===== src/rtl/spi_master_dx.sv =====
`default_nettype none
// +-----------------------------------------------------------------------------+
// | Module   : spi_master_dx                                                    |
// | Function : SPI master, runtime cpol/cpha, cs_n setup/trail hold windows.    |
// |            Receive path present only when SPI_MASTER_DX_RX_EN is defined.   |
// | Revision : 1.0                                                              |
// +-----------------------------------------------------------------------------+
module spi_master_dx #(
  parameter int         DATA_W          = 16,
  parameter int         CLK_DIV         = 1,
  parameter logic [5:0] CS_N_HOLD_COUNT = 6'd3
) (
  input  logic              clk,
  input  logic              rst_n,
  input  logic              spi_start,
  input  logic [DATA_W-1:0] p_in,
  input  logic              cpol,
  input  logic              cpha,
  input  logic              miso,
  output logic              spi_ready,
  output logic [DATA_W-1:0] p_out,
  output logic              p_out_valid,
  output logic              s_clk,
  output logic              cs_n,
  output logic              mosi
);

  localparam int                 c_BIT_W    = $clog2(DATA_W);
  localparam logic [7:0]         c_DIV_LAST = 8'(CLK_DIV - 1);
  localparam logic [c_BIT_W-1:0] c_BIT_LAST = c_BIT_W'(DATA_W - 1);

  typedef enum logic [3:0] {
    ST_IDLE  = 4'b0001,
    ST_SETUP = 4'b0010,
    ST_SHIFT = 4'b0100,
    ST_TRAIL = 4'b1000
  } state_t;

  state_t               r_state;
  state_t               w_next;
  logic [5:0]           r_hold;
  logic [7:0]           r_div;
  logic [c_BIT_W-1:0]   r_bit;
  logic [DATA_W-1:0]    r_tx;
  logic                 r_cpol;
  logic                 r_cpha;
  logic                 r_sclk;
  logic                 r_mosi;
  logic                 w_hold_done;
  logic                 w_tick;
  logic                 w_lead;
  logic                 w_trail;
  logic                 w_last;

  assign w_hold_done = (r_hold == CS_N_HOLD_COUNT);
  assign w_tick      = (r_state == ST_SHIFT) && (r_div == c_DIV_LAST);
  // s_clk at its idle level means the coming toggle is a leading edge
  assign w_lead      = w_tick && (r_sclk == r_cpol);
  assign w_trail     = w_tick && (r_sclk != r_cpol);
  assign w_last      = w_trail && (r_bit == c_BIT_LAST);

  always_comb begin
    w_next = r_state;
    case (r_state)
      ST_IDLE:  if (spi_start)   w_next = ST_SETUP;
      ST_SETUP: if (w_hold_done) w_next = ST_SHIFT;
      ST_SHIFT: if (w_last)      w_next = ST_TRAIL;
      ST_TRAIL: if (w_hold_done) w_next = ST_IDLE;
      default:                   w_next = ST_IDLE;
    endcase
  end

  always_ff @(posedge clk or negedge rst_n) begin
    if (!rst_n) begin
      r_state <= ST_IDLE;
    end else begin
      r_state <= w_next;
    end
  end

  always_ff @(posedge clk or negedge rst_n) begin
    if (!rst_n) begin
      r_hold <= '0;
      r_div  <= '0;
      r_bit  <= '0;
      r_tx   <= '0;
      r_cpol <= 1'b0;
      r_cpha <= 1'b0;
      r_sclk <= 1'b0;
      r_mosi <= 1'b0;
    end else begin
      case (r_state)
        ST_IDLE: begin
          if (spi_start) begin
            r_cpol <= cpol;
            r_cpha <= cpha;
            r_sclk <= cpol;
            r_hold <= '0;
            r_div  <= '0;
            r_bit  <= '0;
            // cpha=0 must show the MSB before the first leading edge
            if (cpha) begin
              r_mosi <= 1'b0;
              r_tx   <= p_in;
            end else begin
              r_mosi <= p_in[DATA_W-1];
              r_tx   <= {p_in[DATA_W-2:0], 1'b0};
            end
          end
        end
        ST_SETUP, ST_TRAIL: begin
          r_hold <= w_hold_done ? '0 : r_hold + 6'd1;
        end
        ST_SHIFT: begin
          r_div <= w_tick ? '0 : r_div + 8'd1;
          if (w_tick) begin
            r_sclk <= ~r_sclk;
          end
          if (w_trail) begin
            r_bit <= w_last ? '0 : r_bit + c_BIT_W'(1);
          end
          if ((w_lead && r_cpha) || (w_trail && !r_cpha)) begin
            r_mosi <= r_tx[DATA_W-1];
            r_tx   <= {r_tx[DATA_W-2:0], 1'b0};
          end
          if (w_last) begin
            r_mosi <= 1'b0;
          end
        end
        default: ;
      endcase
    end
  end

  assign s_clk     = r_sclk;
  assign mosi      = r_mosi;
  assign cs_n      = r_state[0];
  assign spi_ready = (r_state == ST_IDLE);

`ifdef SPI_MASTER_DX_RX_EN
  logic [DATA_W-1:0] r_rx;
  logic [DATA_W-1:0] r_p_out;
  logic              r_valid;
  logic              w_sample;
  logic              w_done;

  assign w_sample = (w_lead && !r_cpha) || (w_trail && r_cpha);
  assign w_done   = (r_state == ST_TRAIL) && w_hold_done;

  always_ff @(posedge clk or negedge rst_n) begin
    if (!rst_n) begin
      r_rx    <= '0;
      r_p_out <= '0;
      r_valid <= 1'b0;
    end else begin
      if ((r_state == ST_IDLE) && spi_start) begin
        r_rx <= '0;
      end else if (w_sample) begin
        r_rx <= {r_rx[DATA_W-2:0], miso};
      end
      r_valid <= w_done;
      if (w_done) begin
        r_p_out <= r_rx;
      end
    end
  end

  assign p_out       = r_p_out;
  assign p_out_valid = r_valid;
`else
  logic w_unused_miso;
  assign w_unused_miso = miso;
  assign p_out         = '0;
  assign p_out_valid   = 1'b0;
`endif

endmodule
`default_nettype wire

===== config.mk =====
export PLATFORM = asap7
export DESIGN_NAME = spi_master_dx
export DESIGN_NICKNAME = d
export VERILOG_FILES = /design/src/rtl/spi_master_dx.sv
export SDC_FILE = /design/constraint.sdc
export NUM_CORES = 1
export LEC_CHECK = 0
export BUFFER_PORTS_ARGS = -buffer_cell BUFx2_ASAP7_75t_R
export CORE_ASPECT_RATIO = 1.75
export CORE_MARGIN = 3
export CORE_UTILIZATION = 32
export CORNER = TC
export DETAILED_ROUTE_END_ITERATION = 8
export PLACE_DENSITY_LB_ADDON = 0.08
export SYNTH_ARGS = -nofsm -noshare
export SYNTH_HDL_FRONTEND = slang
export SYNTH_SLANG_ARGS = --single-unit
export TNS_END_PERCENT = 5

===== constraint.sdc =====
# times in ps, capacitances in fF
create_clock -name clk -period 460 [get_ports clk]
set_input_delay 69 -clock clk [delete_from_list [all_inputs] [get_ports clk]]
set_output_delay 69 -clock clk [all_outputs]
set_load 5 [all_outputs]

==> results of run 1 <==
[sequential cells by signal, indices dropped and copies added (netlist names)]
| name | count |
|---|---|
| mosi | 1 |
| r_bit | 4 |
| r_cpha | 1 |
| r_cpol | 1 |
| r_div | 8 |
| r_hold | 6 |
| r_state | 4 |
| r_tx | 16 |
| s_clk | 1 |
[power breakdown]
part	internal, µW	total (µW)	switching, µW
logic	115	246	131
clock network	24.9	60.6	35.7
registers	145	189	43.7
[logic make-up (layout without fill, tap and decap cells)]
logic type,count (synthesis),in the layout,share of synthesized area
AO/OA/AOI/OAI,93,93,0.255
XOR/XNOR,5,5,0.0206
buffers and inverters,67,71,0.105
flip-flops,42,42,0.409
other,2,59,0.00225
AND/OR/NAND/NOR,86,86,0.208
[how the worst min path moves through the flow]
| stage | start | to | slack [ps] |
|---|---|---|---|
| 2_1_floorplan | rst_n | r_state[0] | 42 |
| 3_3_place_gp | r_bit[3] | r_bit[3] | 59 |
| 3_5_place_dp | r_bit[3] | r_bit[3] | 59 |
| 4_1_cts | cpol | r_cpol | 31 |
| 5_1_grt | cpol | r_cpol | 31 |
| 6_report | cpol | r_cpol | 34 |
[cell usage after synthesis (5+ instances only)]
master | instances | area (µm²)
AND4x1_ASAP7_75t_R | 6 | 0.612
INVx1_ASAP7_75t_R | 35 | 1.53
OA211x2_ASAP7_75t_R | 17 | 1.98
AO21x1_ASAP7_75t_R | 33 | 2.89
OR4x1_ASAP7_75t_R | 5 | 0.510
AND2x2_ASAP7_75t_R | 21 | 1.84
AND3x1_ASAP7_75t_R | 6 | 0.525
BUFx2_ASAP7_75t_R | 25 | 1.82
OAI21x1_ASAP7_75t_R | 9 | 1.05
NOR2x1_ASAP7_75t_R | 10 | 0.875
DFFASRHQNx1_ASAP7_75t_R | 42 | 15.9
OR3x1_ASAP7_75t_R | 5 | 0.437
NAND2x1_ASAP7_75t_R | 24 | 2.10
OA21x2_ASAP7_75t_R | 9 | 0.919
AO21x2_ASAP7_75t_R | 12 | 1.22
[worst max-delay path: cells and delay by family, from the launching register on]
| kind | cells | cell delay [ps] |
|---|---|---|
| DFF | 1 | 79 |
| buffers and inverters | 1 | 37 |
| and+or+nand+nor | 2 | 75 |
[per-stage QoR]
stage                     area, µm²  total power [µW]  instances
after floorplan                41.4               411        352
after global routing           44.8               519        462
after global placement         44.0               439        454
after detailed placement       44.0               440        454
final                          44.8               496        462
after CTS                      44.8               501        462
[per-layer routing]
| layer | part of all wire | vias up |
|---|---|---|
| M3 | 0.50 | 103 |
| M4 | 0.11 | 24 |
| M6 | 0 | 0 |
| M7 | 0 | - |
| M2 | 0.34 | 1516 |
| M1 | - | 1045 |
| M5 | 0.047 | 0 |
[area by class of cell]
type / instances / area, µm²
fillers: 660 / 73.5
multi-input cells: 184 / 18.8
flip-flops and latches: 42 / 15.9
well taps: 106 / 3.09
tie cells: 59 / 2.58
repair buffers: 27 / 2.01
inverters: 36 / 1.62
clock buffers: 7 / 0.656
clock inverters: 1 / 0.0729
==> report_table.html, run 1 <==
<table>
<tr><th>Metric</th><th>Value</th></tr>
<tr><th colspan="2">Clocking</th></tr>
<tr><td>Sink Count</td><td>42</td></tr>
<tr><td>CTS tree</td><td>done</td></tr>
<tr><td>Clock tree buffer depth</td><td>2</td></tr>
<tr><td>Clock root buffer</td><td>BUFx4_ASAP7_75t_R</td></tr>
<tr><td>Latest clock arrival within the worst-skew pair</td><td>57 ps</td></tr>
<tr><td>Number of resized instances in the post-cts repair step</td><td>0</td></tr>
<tr><td>Hold buffers post-CTS</td><td>0</td></tr>
<tr><td>H-tree lvl count</td><td>2</td></tr>
<tr><td>Clock buffers created by TritonCTS</td><td>5</td></tr>
<tr><td>Clock transition at path regs</td><td>25 ps</td></tr>
<tr><td>Number of buffers added for setup after CTS</td><td>0</td></tr>
<tr><th colspan="2">Critical path</th></tr>
<tr><td>CP max stage delay</td><td>79 ps</td></tr>
<tr><td>Worst-case register-to-register setup slack</td><td>149 ps</td></tr>
<tr><td>Crit path kind</td><td>reg2out</td></tr>
<tr><td>Crit path launch type</td><td>register</td></tr>
<tr><td>Reg2Reg Launch Point</td><td>r_state[0]</td></tr>
<tr><td>Signal arrival time at the worst endpoint</td><td>249 ps</td></tr>
<tr><td>Data required time at the worst endpoint</td><td>391 ps</td></tr>
<tr><td>Capture point of the critical path</td><td>spi_ready</td></tr>
<tr><td>Worst R2R Path Depth</td><td>5</td></tr>
<tr><td>Type of element capturing the critical path</td><td>output port</td></tr>
<tr><td>Critical path cell sequence</td><td>AND2x2 &gt; AND3x1 &gt; BUFx2</td></tr>
<tr><td>Crit-path max FO</td><td>5</td></tr>
<tr><td>Reg2reg end</td><td>r_div[7]</td></tr>
<tr><td>Crit path max-delay cell type</td><td>DFFASRHQNx1_ASAP7_75t_R</td></tr>
<tr><td>Crit path from</td><td>r_state[3]</td></tr>
<tr><th colspan="2">STA</th></tr>
<tr><td>Period utilization</td><td>0.691</td></tr>
<tr><td>Post-route worst setup slack</td><td>142 ps</td></tr>
<tr><td>Final critical-path required period</td><td>318 ps</td></tr>
<tr><td>Sum Neg Setup Slack</td><td>0 ps</td></tr>
<tr><td>Final setup vio count</td><td>0</td></tr>
<tr><td>Skew final</td><td>3.20 ps</td></tr>
<tr><td>Worst hold margin</td><td>33.8 ps</td></tr>
<tr><td>Worst Max-Slew Pin Slew</td><td>202 ps</td></tr>
<tr><td>Final count of pins violating max slew</td><td>0</td></tr>
<tr><td>Worst slew margin</td><td>0.367</td></tr>
<tr><td>Count of endpoints failing hold in the final timing report</td><td>0</td></tr>
<tr><td>Unrepaired setup endpoints after global routing</td><td>false</td></tr>
<tr><td>Highest clock rate</td><td>3.14 GHz</td></tr>
<tr><th colspan="2">Route</th></tr>
<tr><td>Routed vias/inst</td><td>5.82</td></tr>
<tr><td>WL M2</td><td>298 µm</td></tr>
<tr><td>Starting DRC count in detailed routing</td><td>88</td></tr>
<tr><td>Total wire length after detailed routing</td><td>866 µm</td></tr>
<tr><td>Vias</td><td>2688</td></tr>
<tr><td>Average wire per standard cell</td><td>1.87 µm</td></tr>
<tr><td>Post-route antenna net violation count</td><td>0</td></tr>
<tr><td>M3 WL post-DR</td><td>432 µm</td></tr>
<tr><td>M4 Wirelength</td><td>93 µm</td></tr>
<tr><td>Drt pass-1 iters</td><td>3</td></tr>
<tr><td>Remaining routing DRC violations</td><td>0</td></tr>
<tr><th colspan="2">Floorplanning</th></tr>
<tr><td>Die boundary width</td><td>14.3 µm</td></tr>
<tr><td>DIE AREA</td><td>295 µm²</td></tr>
<tr><td>Die Y</td><td>20.6 µm</td></tr>
<tr><td>I/O pin total</td><td>43</td></tr>
<tr><td>Core area</td><td>118 µm²</td></tr>
<tr><td>Starting utilization of the core area</td><td>0.329</td></tr>
<tr><td>Std cell rows</td><td>53</td></tr>
<tr><th colspan="2">GRT</th></tr>
<tr><td>Global Route M4 Usage</td><td>0.0207</td></tr>
<tr><td>Total global routing overflow</td><td>0</td></tr>
<tr><td>Global-route usage over all layers</td><td>0.0349</td></tr>
<tr><td>Wire length of the first global-routing pass</td><td>1330 µm</td></tr>
<tr><td>Maximum number of pins on one net before global-route repair</td><td>43</td></tr>
<tr><td>Global routing usage on M2</td><td>0.0622</td></tr>
<tr><td>Global route hottest layer</td><td>M3</td></tr>
<tr><td>M3 usage in global routing</td><td>0.0720</td></tr>
<tr><td>Vias in the first global route</td><td>2549</td></tr>
<tr><th colspan="2">Synth</th></tr>
<tr><td>Fraction of the yosys area taken by sequential cells</td><td>0.409</td></tr>
<tr><td>Avg Inst Size Synth</td><td>0.132 µm²</td></tr>
<tr><td>Number of different library cells in the post-synthesis netlist</td><td>35</td></tr>
<tr><td>Netlist area before placement</td><td>38.9 µm²</td></tr>
<tr><td>Most used DFF post-synth</td><td>DFFASRHQNx1_ASAP7_75t_R</td></tr>
<tr><td>Async S/R FF share, synth</td><td>1.00</td></tr>
<tr><td>Syn. warnings</td><td>1</td></tr>
<tr><td>Post-Syn Instances</td><td>295</td></tr>
<tr><td>Post-synthesis register bit count</td><td>42</td></tr>
<tr><th colspan="2">Final layout</th></tr>
<tr><td>Fraction of layout instances using a drive strength above 1</td><td>0.301</td></tr>
<tr><td>Layout-stage area growth over the synthesis result</td><td>15.1%</td></tr>
<tr><td>Final standard cell utilization of the core</td><td>0.379</td></tr>
<tr><td>Commonest cells after routing, fill and taps aside</td><td>DFFASRHQNx1_ASAP7_75t_R (42), TIEHIx1_ASAP7_75t_R (42), INVx1_ASAP7_75t_R (35), AO21x1_ASAP7_75t_R (33), BUFx2_ASAP7_75t_R (26)</td></tr>
<tr><td>Number of antenna repair diodes</td><td>0</td></tr>
<tr><td>Number of nets in the final layout</td><td>377</td></tr>
<tr><th colspan="2">Pwr</th></tr>
<tr><td>IR drop worst, VDD</td><td>1.91 mV</td></tr>
<tr><td>Leakage power</td><td>0.0295 µW</td></tr>
<tr><td>Ratio of total power to cell area</td><td>11100 mW/mm²</td></tr>
<tr><th colspan="2">Hold path</th></tr>
<tr><td>Hold depth</td><td>2</td></tr>
<tr><td>Class of the tightest hold or removal check</td><td>in2reg</td></tr>
<tr><th colspan="2">Placed design</th></tr>
<tr><td>HPWL after DPL</td><td>658 µm</td></tr>
<tr><td>Input/output buffers</td><td>24</td></tr>
<tr><td>Weighted congestion at the end of routability-driven global placement</td><td>0.539</td></tr>
<tr><td>Post-placement worst setup slack</td><td>149 ps</td></tr>
<tr><th colspan="2">Job</th></tr>
<tr><td>Number of max-cap violations</td><td>0</td></tr>
<tr><th colspan="2">Run status</th></tr>
<tr><td>Status</td><td>finished, final reports clean</td></tr>
</table>
Power figures use the tool's default switching activity.
==> run 2: changes to the inputs <==
==> constraint.sdc (replaced) <==
# times in ps, capacitances in fF
create_clock -name clk -period 285 [get_ports clk]
set_input_delay 42.75 -clock clk [delete_from_list [all_inputs] [get_ports clk]]
set_output_delay 42.75 -clock clk [all_outputs]
set_load 5 [all_outputs]
==> run 2 against run 1 <==
Effect of this change:
- count of clock-buffer cells in the layout grew 1
- cell area grew 6.0%
- sequential cell count is the same
- critical path depth grew 3
- sequential power grew 52%
- sequential share of layout area shrank 2.0 points
- global-route usage grew 0.12 points
- worst hold slack lost 24 ps
- die area is the same
- non-clock buffer count grew 26
- register-to-register slack lost 140 ps
- highest routed layer unchanged
==> report_table.html, run 2 (same netlist as run 1, synthesis figures left out) <==
<table>
<tr><th>Metric</th><th>Value</th></tr>
<tr><th colspan="2">Clocking</th></tr>
<tr><td>Latest clock arrival within the worst-skew pair</td><td>58 ps (about the same)</td></tr>
<tr><td>Clock root buffer</td><td>BUFx4_ASAP7_75t_R</td></tr>
<tr><td>Clock tree buffer depth</td><td>2 (unchanged)</td></tr>
<tr><td>Clock buffers created by TritonCTS</td><td>5 (unchanged)</td></tr>
<tr><td>Number of buffers added for setup after CTS</td><td>0 (unchanged)</td></tr>
<tr><td>H-tree lvl count</td><td>2 (unchanged)</td></tr>
<tr><td>CTS tree</td><td>done</td></tr>
<tr><td>Sink Count</td><td>42 (unchanged)</td></tr>
<tr><td>Clock transition at path regs</td><td>24 ps (about the same)</td></tr>
<tr><th colspan="2">Run status</th></tr>
<tr><td>Status</td><td>finished, final reports clean</td></tr>
<tr><th colspan="2">Pwr</th></tr>
<tr><td>Flop pwr share</td><td>0.332 (-0.049)</td></tr>
<tr><td>Share of total power in the clock network</td><td>0.138 (+0.016)</td></tr>
<tr><td>Part of the power in combinational logic</td><td>0.530 (+0.033)</td></tr>
<tr><td>Net switching power of the design</td><td>348 µW (+65%)</td></tr>
<tr><td>Net switching fraction of the power</td><td>0.400 (-0.0242)</td></tr>
<tr><td>Internal power</td><td>521 µW (+83%)</td></tr>
<tr><td>Leakage power</td><td>0.0346 µW (+17%)</td></tr>
<tr><td>IR drop worst, VDD</td><td>4.16 mV (+120%)</td></tr>
<tr><td>Ratio of total power to cell area</td><td>18300 mW/mm² (+65%)</td></tr>
<tr><th colspan="2">Route</th></tr>
<tr><td>Vias</td><td>2780 (+3.4%)</td></tr>
<tr><td>Remaining routing DRC violations</td><td>0 (unchanged)</td></tr>
<tr><td>M3 WL post-DR</td><td>472 µm (+9.3%)</td></tr>
<tr><td>Routed vias/inst</td><td>5.70 (-2.1%)</td></tr>
<tr><td>Average wire per standard cell</td><td>1.80 µm (-3.9%)</td></tr>
<tr><td>WL M2</td><td>296 µm (-0.67%)</td></tr>
<tr><td>Starting DRC count in detailed routing</td><td>51 (-42%)</td></tr>
<tr><td>Total wire length after detailed routing</td><td>879 µm (+1.5%)</td></tr>
<tr><td>Drt pass-1 iters</td><td>4 (+1)</td></tr>
<tr><td>Highest metal layer with signal wires</td><td>M5</td></tr>
<tr><td>Post-route antenna net violation count</td><td>0 (unchanged)</td></tr>
<tr><td>M4 Wirelength</td><td>79 µm (-15%)</td></tr>
<tr><th colspan="2">Final layout</th></tr>
<tr><td>Number of nets in the final layout</td><td>403 (+6.9%)</td></tr>
<tr><td>FILL cells</td><td>663 (+0.45%)</td></tr>
<tr><td>Number of flip-flops in the largest register</td><td>16 (unchanged)</td></tr>
<tr><td>Cell area after layout</td><td>47.5 µm² (+6.0%)</td></tr>
<tr><td>Layout-stage area growth over the synthesis result</td><td>22.0%</td></tr>
<tr><td>Number of antenna repair diodes</td><td>0 (unchanged)</td></tr>
<tr><td>Commonest cells after routing, fill and taps aside</td><td>DFFASRHQNx1_ASAP7_75t_R (42), TIEHIx1_ASAP7_75t_R (42), INVx1_ASAP7_75t_R (35), AO21x1_ASAP7_75t_R (33), BUFx3_ASAP7_75t_R (26)</td></tr>
<tr><td>Register ranked first by flip-flop count</td><td>r_tx</td></tr>
<tr><td>Fraction of layout instances using a drive strength above 1</td><td>0.351 (+0.0502)</td></tr>
<tr><td>Largest registers</td><td>r_tx (16), r_div (8), r_hold (6)</td></tr>
<tr><th colspan="2">GRT</th></tr>
<tr><td>Wire length of the first global-routing pass</td><td>1380 µm (+3.9%)</td></tr>
<tr><td>Global-route usage over all layers</td><td>0.0361 (+0.00120)</td></tr>
<tr><td>Total global routing overflow</td><td>0 (unchanged)</td></tr>
<tr><td>Vias in the first global route</td><td>2688 (+5.5%)</td></tr>
<tr><td>Maximum number of pins on one net before global-route repair</td><td>29 (-33%)</td></tr>
<tr><th colspan="2">STA</th></tr>
<tr><td>Final setup vio count</td><td>0 (unchanged)</td></tr>
<tr><td>Highest clock rate</td><td>3.62 GHz</td></tr>
<tr><td>Skew final</td><td>4.30 ps (+1.10 ps)</td></tr>
<tr><td>Final count of pins violating max slew</td><td>0 (unchanged)</td></tr>
<tr><td>Period utilization</td><td>0.970</td></tr>
<tr><td>Final critical-path required period</td><td>276 ps</td></tr>
<tr><td>Worst slew margin</td><td>0.642 (+0.275)</td></tr>
<tr><td>Sum Neg Setup Slack</td><td>0 ps (unchanged)</td></tr>
<tr><td>Count of endpoints failing hold in the final timing report</td><td>0 (unchanged)</td></tr>
<tr><td>Worst Max-Slew Pin Slew</td><td>115 ps (-88.0 ps)</td></tr>
<tr><td>Unrepaired setup endpoints after global routing</td><td>false</td></tr>
<tr><th colspan="2">Placed design</th></tr>
<tr><td>HPWL after DPL</td><td>687 µm (+4.4%)</td></tr>
<tr><td>Input/output buffers</td><td>24 (unchanged)</td></tr>
<tr><td>Placement-stage cell area</td><td>46.4 µm² (+5.4%)</td></tr>
<tr><td>Weighted congestion at the end of routability-driven global placement</td><td>0.525 (-2.6%)</td></tr>
<tr><th colspan="2">Critical path</th></tr>
<tr><td>Type of element capturing the critical path</td><td>register</td></tr>
<tr><td>Data required time at the worst endpoint</td><td>340 ps (-51 ps)</td></tr>
<tr><td>Crit path kind</td><td>reg2reg</td></tr>
<tr><td>Crit-path max FO</td><td>7 (+2)</td></tr>
<tr><td>Crit path launch type</td><td>register</td></tr>
<tr><td>Signal arrival time at the worst endpoint</td><td>331 ps (+82 ps)</td></tr>
<tr><td>Worst R2R Path Depth</td><td>6 (+1)</td></tr>
<tr><th colspan="2">Floorplanning</th></tr>
<tr><td>Core area</td><td>118 µm² (unchanged)</td></tr>
<tr><td>Die Y</td><td>20.6 µm (unchanged)</td></tr>
<tr><td>Std cell rows</td><td>53 (unchanged)</td></tr>
<tr><td>I/O pin total</td><td>43 (unchanged)</td></tr>
<tr><td>Starting utilization of the core area</td><td>0.329 (unchanged)</td></tr>
<tr><td>Die boundary width</td><td>14.3 µm (unchanged)</td></tr>
<tr><td>DIE AREA</td><td>295 µm² (unchanged)</td></tr>
<tr><th colspan="2">Hold path</th></tr>
<tr><td>Hold depth</td><td>2 (unchanged)</td></tr>
<tr><td>Class of the tightest hold or removal check</td><td>in2reg</td></tr>
<tr><th colspan="2">Job</th></tr>
<tr><td>Number of max-cap violations</td><td>0 (unchanged)</td></tr>
</table>
run 2: power by group through the flow:
stage | clock network [µW] | logic, µW | registers, µW
2_1_floorplan | 0 | 367 | 297
6_report | 120 | 460 | 288
5_1_grt | 128 | 486 | 294
4_1_cts | 124 | 463 | 289
3_5_place_dp | 0 | 463 | 292
3_3_place_gp | 0 | 462 | 293
run 2: worst paths after layout:
check / start / end / slack (ps)
max reg2reg: r_state[3] / r_div[7] / 9
max: r_state[3] / r_div[7] / 9
max in group asynchronous: rst_n / r_bit[2] / 196
min: cpol / r_cpol / 10
min reg2reg: r_bit[3] / r_bit[3] / 60
min in group asynchronous: rst_n / r_div[7] / 13
run 2: worst max-delay path, stage by stage (launching register included):
cell and delay, ps:
DFFASRHQNx1_ASAP7_75t_R 65, BUFx6f_ASAP7_75t_R 23, INVx1_ASAP7_75t_R 8, OR4x1_ASAP7_75t_R 59, OR4x1_ASAP7_75t_R 56, OA211x2_ASAP7_75t_R 37, AO21x2_ASAP7_75t_R 25
run 2: area by class of cell:
class | count | area [µm²] | area share
multi-input combinational | 184 | 18.8 | 0.397
sequential | 42 | 15.9 | 0.335
timing repair buffer | 53 | 4.46 | 0.0940
tap | 106 | 3.09 | 0.0651
tie | 59 | 2.58 | 0.0544
inverter | 36 | 1.62 | 0.0341
clock buffer | 8 | 0.962 | 0.0203
run 2: stage by stage:
stage	total power (µW)	util	cells	hold WS (ps)	setup WS (ps)
2_1_floorplan	664	-	352	16.1	1.01
3_3_place_gp	755	0.393	479	61.0	9.16
3_5_place_dp	755	0.393	479	60.6	8.03
4_1_cts	876	0.401	488	7.97	2.21
5_1_grt	907	0.402	488	7.21	0.322
6_report	868	0.402	488	10.1	8.61
run 2: timing repair:
action,in CTS,in global routing
setup endpoints to repair,0,14
resized for setup,0,2
endpoints found under the hold margin,3,0
hold buffers,1,0
run 2: per-layer routing:
metal	vias to the layer above	GRT usage
M3	79	0.0797
M5	0	0.0120
M2	1579	0.0628
M7	-	0
M4	25	0.0203
M6	0	0
M1	1097	-
==> run 3: changes to the inputs <==
--- a/config.mk
+++ b/config.mk
@@ -8,10 +8,11 @@
 export BUFFER_PORTS_ARGS = -buffer_cell BUFx2_ASAP7_75t_R
 export CORE_ASPECT_RATIO = 1.75
 export CORE_MARGIN = 3
-export CORE_UTILIZATION = 32
+export CORE_UTILIZATION = 52
 export CORNER = TC
 export DETAILED_ROUTE_END_ITERATION = 8
 export PLACE_DENSITY_LB_ADDON = 0.08
+export REMOVE_ABC_BUFFERS = 1
 export SYNTH_ARGS = -nofsm -noshare
 export SYNTH_HDL_FRONTEND = slang
 export SYNTH_SLANG_ARGS = --single-unit
==> run 3 against run 2 <==
Effect of this change:
- global-route usage rose by 0.86 points
- count of clock-buffer cells in the layout fell by 1
- register-to-register slack barely moved
- sequential cell count did not move
- maximum frequency rose by 0.52%
- die area fell by 26%
- clock skew fell by 0.32 ps
- first-iteration DRC count rose by 45%
- routed wire length fell by 8.5%
- critical endpoint is now r_tx[4]
- largest cell class unchanged
- highest routed layer unchanged
==> report_table.html, run 3 (same netlist as run 1, synthesis figures left out) <==
<table>
<tr><th>Metric</th><th>Value</th></tr>
<tr><th colspan="2">Placed design</th></tr>
<tr><td>Post-placement cell count</td><td>451 (-5.8%)</td></tr>
<tr><td>HPWL after DPL</td><td>625 µm (-9.0%)</td></tr>
<tr><td>Weighted congestion at the end of routability-driven global placement</td><td>0.531 (+0.99%)</td></tr>
<tr><td>Input/output buffers</td><td>24 (unchanged)</td></tr>
<tr><th colspan="2">Pwr</th></tr>
<tr><td>Ratio of total power to cell area</td><td>18500 mW/mm² (+1.3%)</td></tr>
<tr><td>IR drop worst, VDD</td><td>4.50 mV (+8.0%)</td></tr>
<tr><td>Total power draw</td><td>862 µW (-0.77%)</td></tr>
<tr><td>Leakage power</td><td>0.0342 µW (-1.2%)</td></tr>
<tr><th colspan="2">STA</th></tr>
<tr><td>Worst slew margin</td><td>0.654 (+0.0123)</td></tr>
<tr><td>Final critical-path required period</td><td>275 ps (-1.43 ps)</td></tr>
<tr><td>Count of endpoints failing hold in the final timing report</td><td>0 (unchanged)</td></tr>
<tr><td>Period utilization</td><td>0.965 (-0.00501)</td></tr>
<tr><td>Highest clock rate</td><td>3.64 GHz (+0.52%)</td></tr>
<tr><td>Final count of pins violating max slew</td><td>0 (unchanged)</td></tr>
<tr><td>Worst Max-Slew Pin Slew</td><td>111 ps (-3.93 ps)</td></tr>
<tr><td>Unrepaired setup endpoints after global routing</td><td>false</td></tr>
<tr><td>Final setup vio count</td><td>0 (unchanged)</td></tr>
<tr><td>Sum Neg Setup Slack</td><td>0 ps (unchanged)</td></tr>
<tr><td>Skew final</td><td>3.97 ps (-0.323 ps)</td></tr>
<tr><th colspan="2">Floorplanning</th></tr>
<tr><td>Core area</td><td>71.7 µm² (-39%)</td></tr>
<tr><td>Die boundary width</td><td>12.5 µm (-13%)</td></tr>
<tr><td>Die Y</td><td>17.4 µm (-15%)</td></tr>
<tr><td>I/O pin total</td><td>43 (unchanged)</td></tr>
<tr><td>DIE AREA</td><td>219 µm² (-26%)</td></tr>
<tr><td>Starting utilization of the core area</td><td>0.542 (+0.213)</td></tr>
<tr><td>Std cell rows</td><td>41 (-23%)</td></tr>
<tr><th colspan="2">Final layout</th></tr>
<tr><td>Number of nets in the final layout</td><td>400 (-0.74%)</td></tr>
<tr><td>Number of flip-flops in the largest register</td><td>16 (unchanged)</td></tr>
<tr><td>Fraction of layout instances using a drive strength above 1</td><td>0.351 (about the same)</td></tr>
<tr><td>Commonest cells after routing, fill and taps aside</td><td>DFFASRHQNx1_ASAP7_75t_R (42), TIEHIx1_ASAP7_75t_R (42), INVx1_ASAP7_75t_R (35), AO21x1_ASAP7_75t_R (33)</td></tr>
<tr><td>Number of antenna repair diodes</td><td>0 (unchanged)</td></tr>
<tr><td>Register ranked first by flip-flop count</td><td>r_tx</td></tr>
<tr><td>FILL cells</td><td>432 (-35%)</td></tr>
<tr><td>Layout-stage area growth over the synthesis result</td><td>19.5%</td></tr>
<tr><td>Largest registers</td><td>r_tx (16), r_div (8), r_hold (6)</td></tr>
<tr><td>Count of placed standard cells in the final layout, fillers left out</td><td>461 (-5.5%)</td></tr>
<tr><th colspan="2">Clocking</th></tr>
<tr><td>Clock root buffer</td><td>BUFx4_ASAP7_75t_R</td></tr>
<tr><td>Number of buffers added for setup after CTS</td><td>0 (unchanged)</td></tr>
<tr><td>H-tree lvl count</td><td>2 (unchanged)</td></tr>
<tr><td>Clock buffers created by TritonCTS</td><td>5 (unchanged)</td></tr>
<tr><td>Latest clock arrival within the worst-skew pair</td><td>58 ps (about the same)</td></tr>
<tr><td>Sink Count</td><td>42 (unchanged)</td></tr>
<tr><td>CTS tree</td><td>done</td></tr>
<tr><td>Clock transition at path regs</td><td>25 ps (about the same)</td></tr>
<tr><td>Clock tree buffer depth</td><td>2 (unchanged)</td></tr>
<tr><th colspan="2">Critical path</th></tr>
<tr><td>Signal arrival time at the worst endpoint</td><td>316 ps (-16 ps)</td></tr>
<tr><td>Type of element capturing the critical path</td><td>register</td></tr>
<tr><td>Crit-path max FO</td><td>15 (+8)</td></tr>
<tr><td>Reg2Reg Launch Point</td><td>r_div[7]</td></tr>
<tr><td>Crit path launch type</td><td>register</td></tr>
<tr><td>Data required time at the worst endpoint</td><td>326 ps (-14 ps)</td></tr>
<tr><td>Crit path from</td><td>r_div[7]</td></tr>
<tr><td>Crit path kind</td><td>reg2reg</td></tr>
<tr><th colspan="2">GRT</th></tr>
<tr><td>Total global routing overflow</td><td>0 (unchanged)</td></tr>
<tr><td>Global-route usage over all layers</td><td>0.0447 (+0.00858)</td></tr>
<tr><td>Maximum number of pins on one net before global-route repair</td><td>23 (-21%)</td></tr>
<tr><td>Wire length of the first global-routing pass</td><td>1270 µm (-8.5%)</td></tr>
<tr><td>Vias in the first global route</td><td>2627 (-2.3%)</td></tr>
<tr><th colspan="2">Route</th></tr>
<tr><td>Starting DRC count in detailed routing</td><td>74 (+45%)</td></tr>
<tr><td>M3 WL post-DR</td><td>437 µm (-7.4%)</td></tr>
<tr><td>Total wire length after detailed routing</td><td>804 µm (-8.5%)</td></tr>
<tr><td>Remaining routing DRC violations</td><td>0 (unchanged)</td></tr>
<tr><td>Post-route antenna net violation count</td><td>0 (unchanged)</td></tr>
<tr><td>Routed vias/inst</td><td>5.96 (+4.6%)</td></tr>
<tr><td>Vias</td><td>2748 (-1.2%)</td></tr>
<tr><td>Average wire per standard cell</td><td>1.74 µm (-3.2%)</td></tr>
<tr><td>WL M2</td><td>257 µm (-13%)</td></tr>
<tr><td>Drt pass-1 iters</td><td>4 (unchanged)</td></tr>
<tr><td>M4 Wirelength</td><td>71 µm (-10%)</td></tr>
<tr><th colspan="2">Job</th></tr>
<tr><td>Number of max-cap violations</td><td>0 (unchanged)</td></tr>
<tr><th colspan="2">Run status</th></tr>
<tr><td>Status</td><td>finished, final reports clean</td></tr>
<tr><th colspan="2">Hold path</th></tr>
<tr><td>Start point of the worst min-delay path</td><td>cpol</td></tr>
<tr><td>Class of the tightest hold or removal check</td><td>in2reg</td></tr>
</table>
==> run 3: cell count changes in the layout (fill, tap and decap cells not counted) <==
| cell | change |
|---|---|
| OA21x2_ASAP7_75t_R | +1 |
| INVx4_ASAP7_75t_R | +1 |
| BUFx6f_ASAP7_75t_R | -1 |
| BUFx2_ASAP7_75t_R | -1 |
| AND3x2_ASAP7_75t_R | +1 |
| AND4x1_ASAP7_75t_R | -1 |
| AND3x1_ASAP7_75t_R | -1 |
| AND4x2_ASAP7_75t_R | +1 |
| BUFx3_ASAP7_75t_R | -3 |
==> run 3: through the flow <==
| step | utilization | hold slack, ps | instance area [µm²] | setup slack [ps] |
|---|---|---|---|---|
| after CTS | 0.646 | 5.70 | 46.3 | 1.15 |
| after global placement | 0.632 | 59.3 | 45.3 | 9.26 |
| final | 0.648 | 7.46 | 46.5 | 10.0 |
| after floorplan | - | 16.1 | 38.9 | -111 |
| after detailed placement | 0.632 | 58.5 | 45.3 | 8.00 |
| after global routing | 0.648 | 5.22 | 46.5 | 0.956 |
==> run 3: layer usage <==
metal | part of all wire | global-route usage
M5 | 0.047 | 0.0177
M4 | 0.088 | 0.0228
M7 | 0 | 0
M6 | 0 | 0
M2 | 0.32 | 0.0777
M3 | 0.54 | 0.0984
==> run 3: final cells by class <==
type	instances	area, µm²	share of cell area
Clock buffer	7	0.889	0.0191
Clock inverter	1	0.0875	0.00188
Inverter	36	1.62	0.0348
Multi-Input combinational cell	185	19.0	0.408
Sequential cell	42	15.9	0.342
Tap cell	82	2.39	0.0514
Tie cell	59	2.58	0.0555
Timing Repair Buffer	49	4.05	0.0871
==> run 3: where the power goes <==
group | switching [µW] | internal (µW)
Combinational | 232 | 219
Clock | 58.6 | 59.8
Sequential | 58.6 | 234
Total | 349 | 513
==> run 3: repair_timing <==
| action | CTS | global route |
|---|---|---|
| gates resized for setup | 0 | 4 |
| hold buffers | 1 | 0 |
| endpoints found under the setup margin | 0 | 17 |
| hold endpoints to repair | 19 | 0 |
==> run 3: path summary, 6_finish.rpt <==
kind | to | slack, ps | depth (start not counted)
min in group asynchronous | r_state[3] | 9 | 2
setup reg to reg | r_tx[4] | 10 | 5
hold reg to reg | r_bit[3] | 58 | 1
setup / recovery | r_tx[4] | 10 | 5
max in group asynchronous | r_cpol | 186 | 3
hold / removal | r_cpol | 7 | 2
==> run 3: worst max-delay path, cell delays in order (launching register included) <==
cell and delay, ps:
DFFASRHQNx1_ASAP7_75t_R 70, AND4x2_ASAP7_75t_R 47, AND5x2_ASAP7_75t_R 49, AO21x2_ASAP7_75t_R 40
OA211x2_ASAP7_75t_R 32, AO21x1_ASAP7_75t_R 16
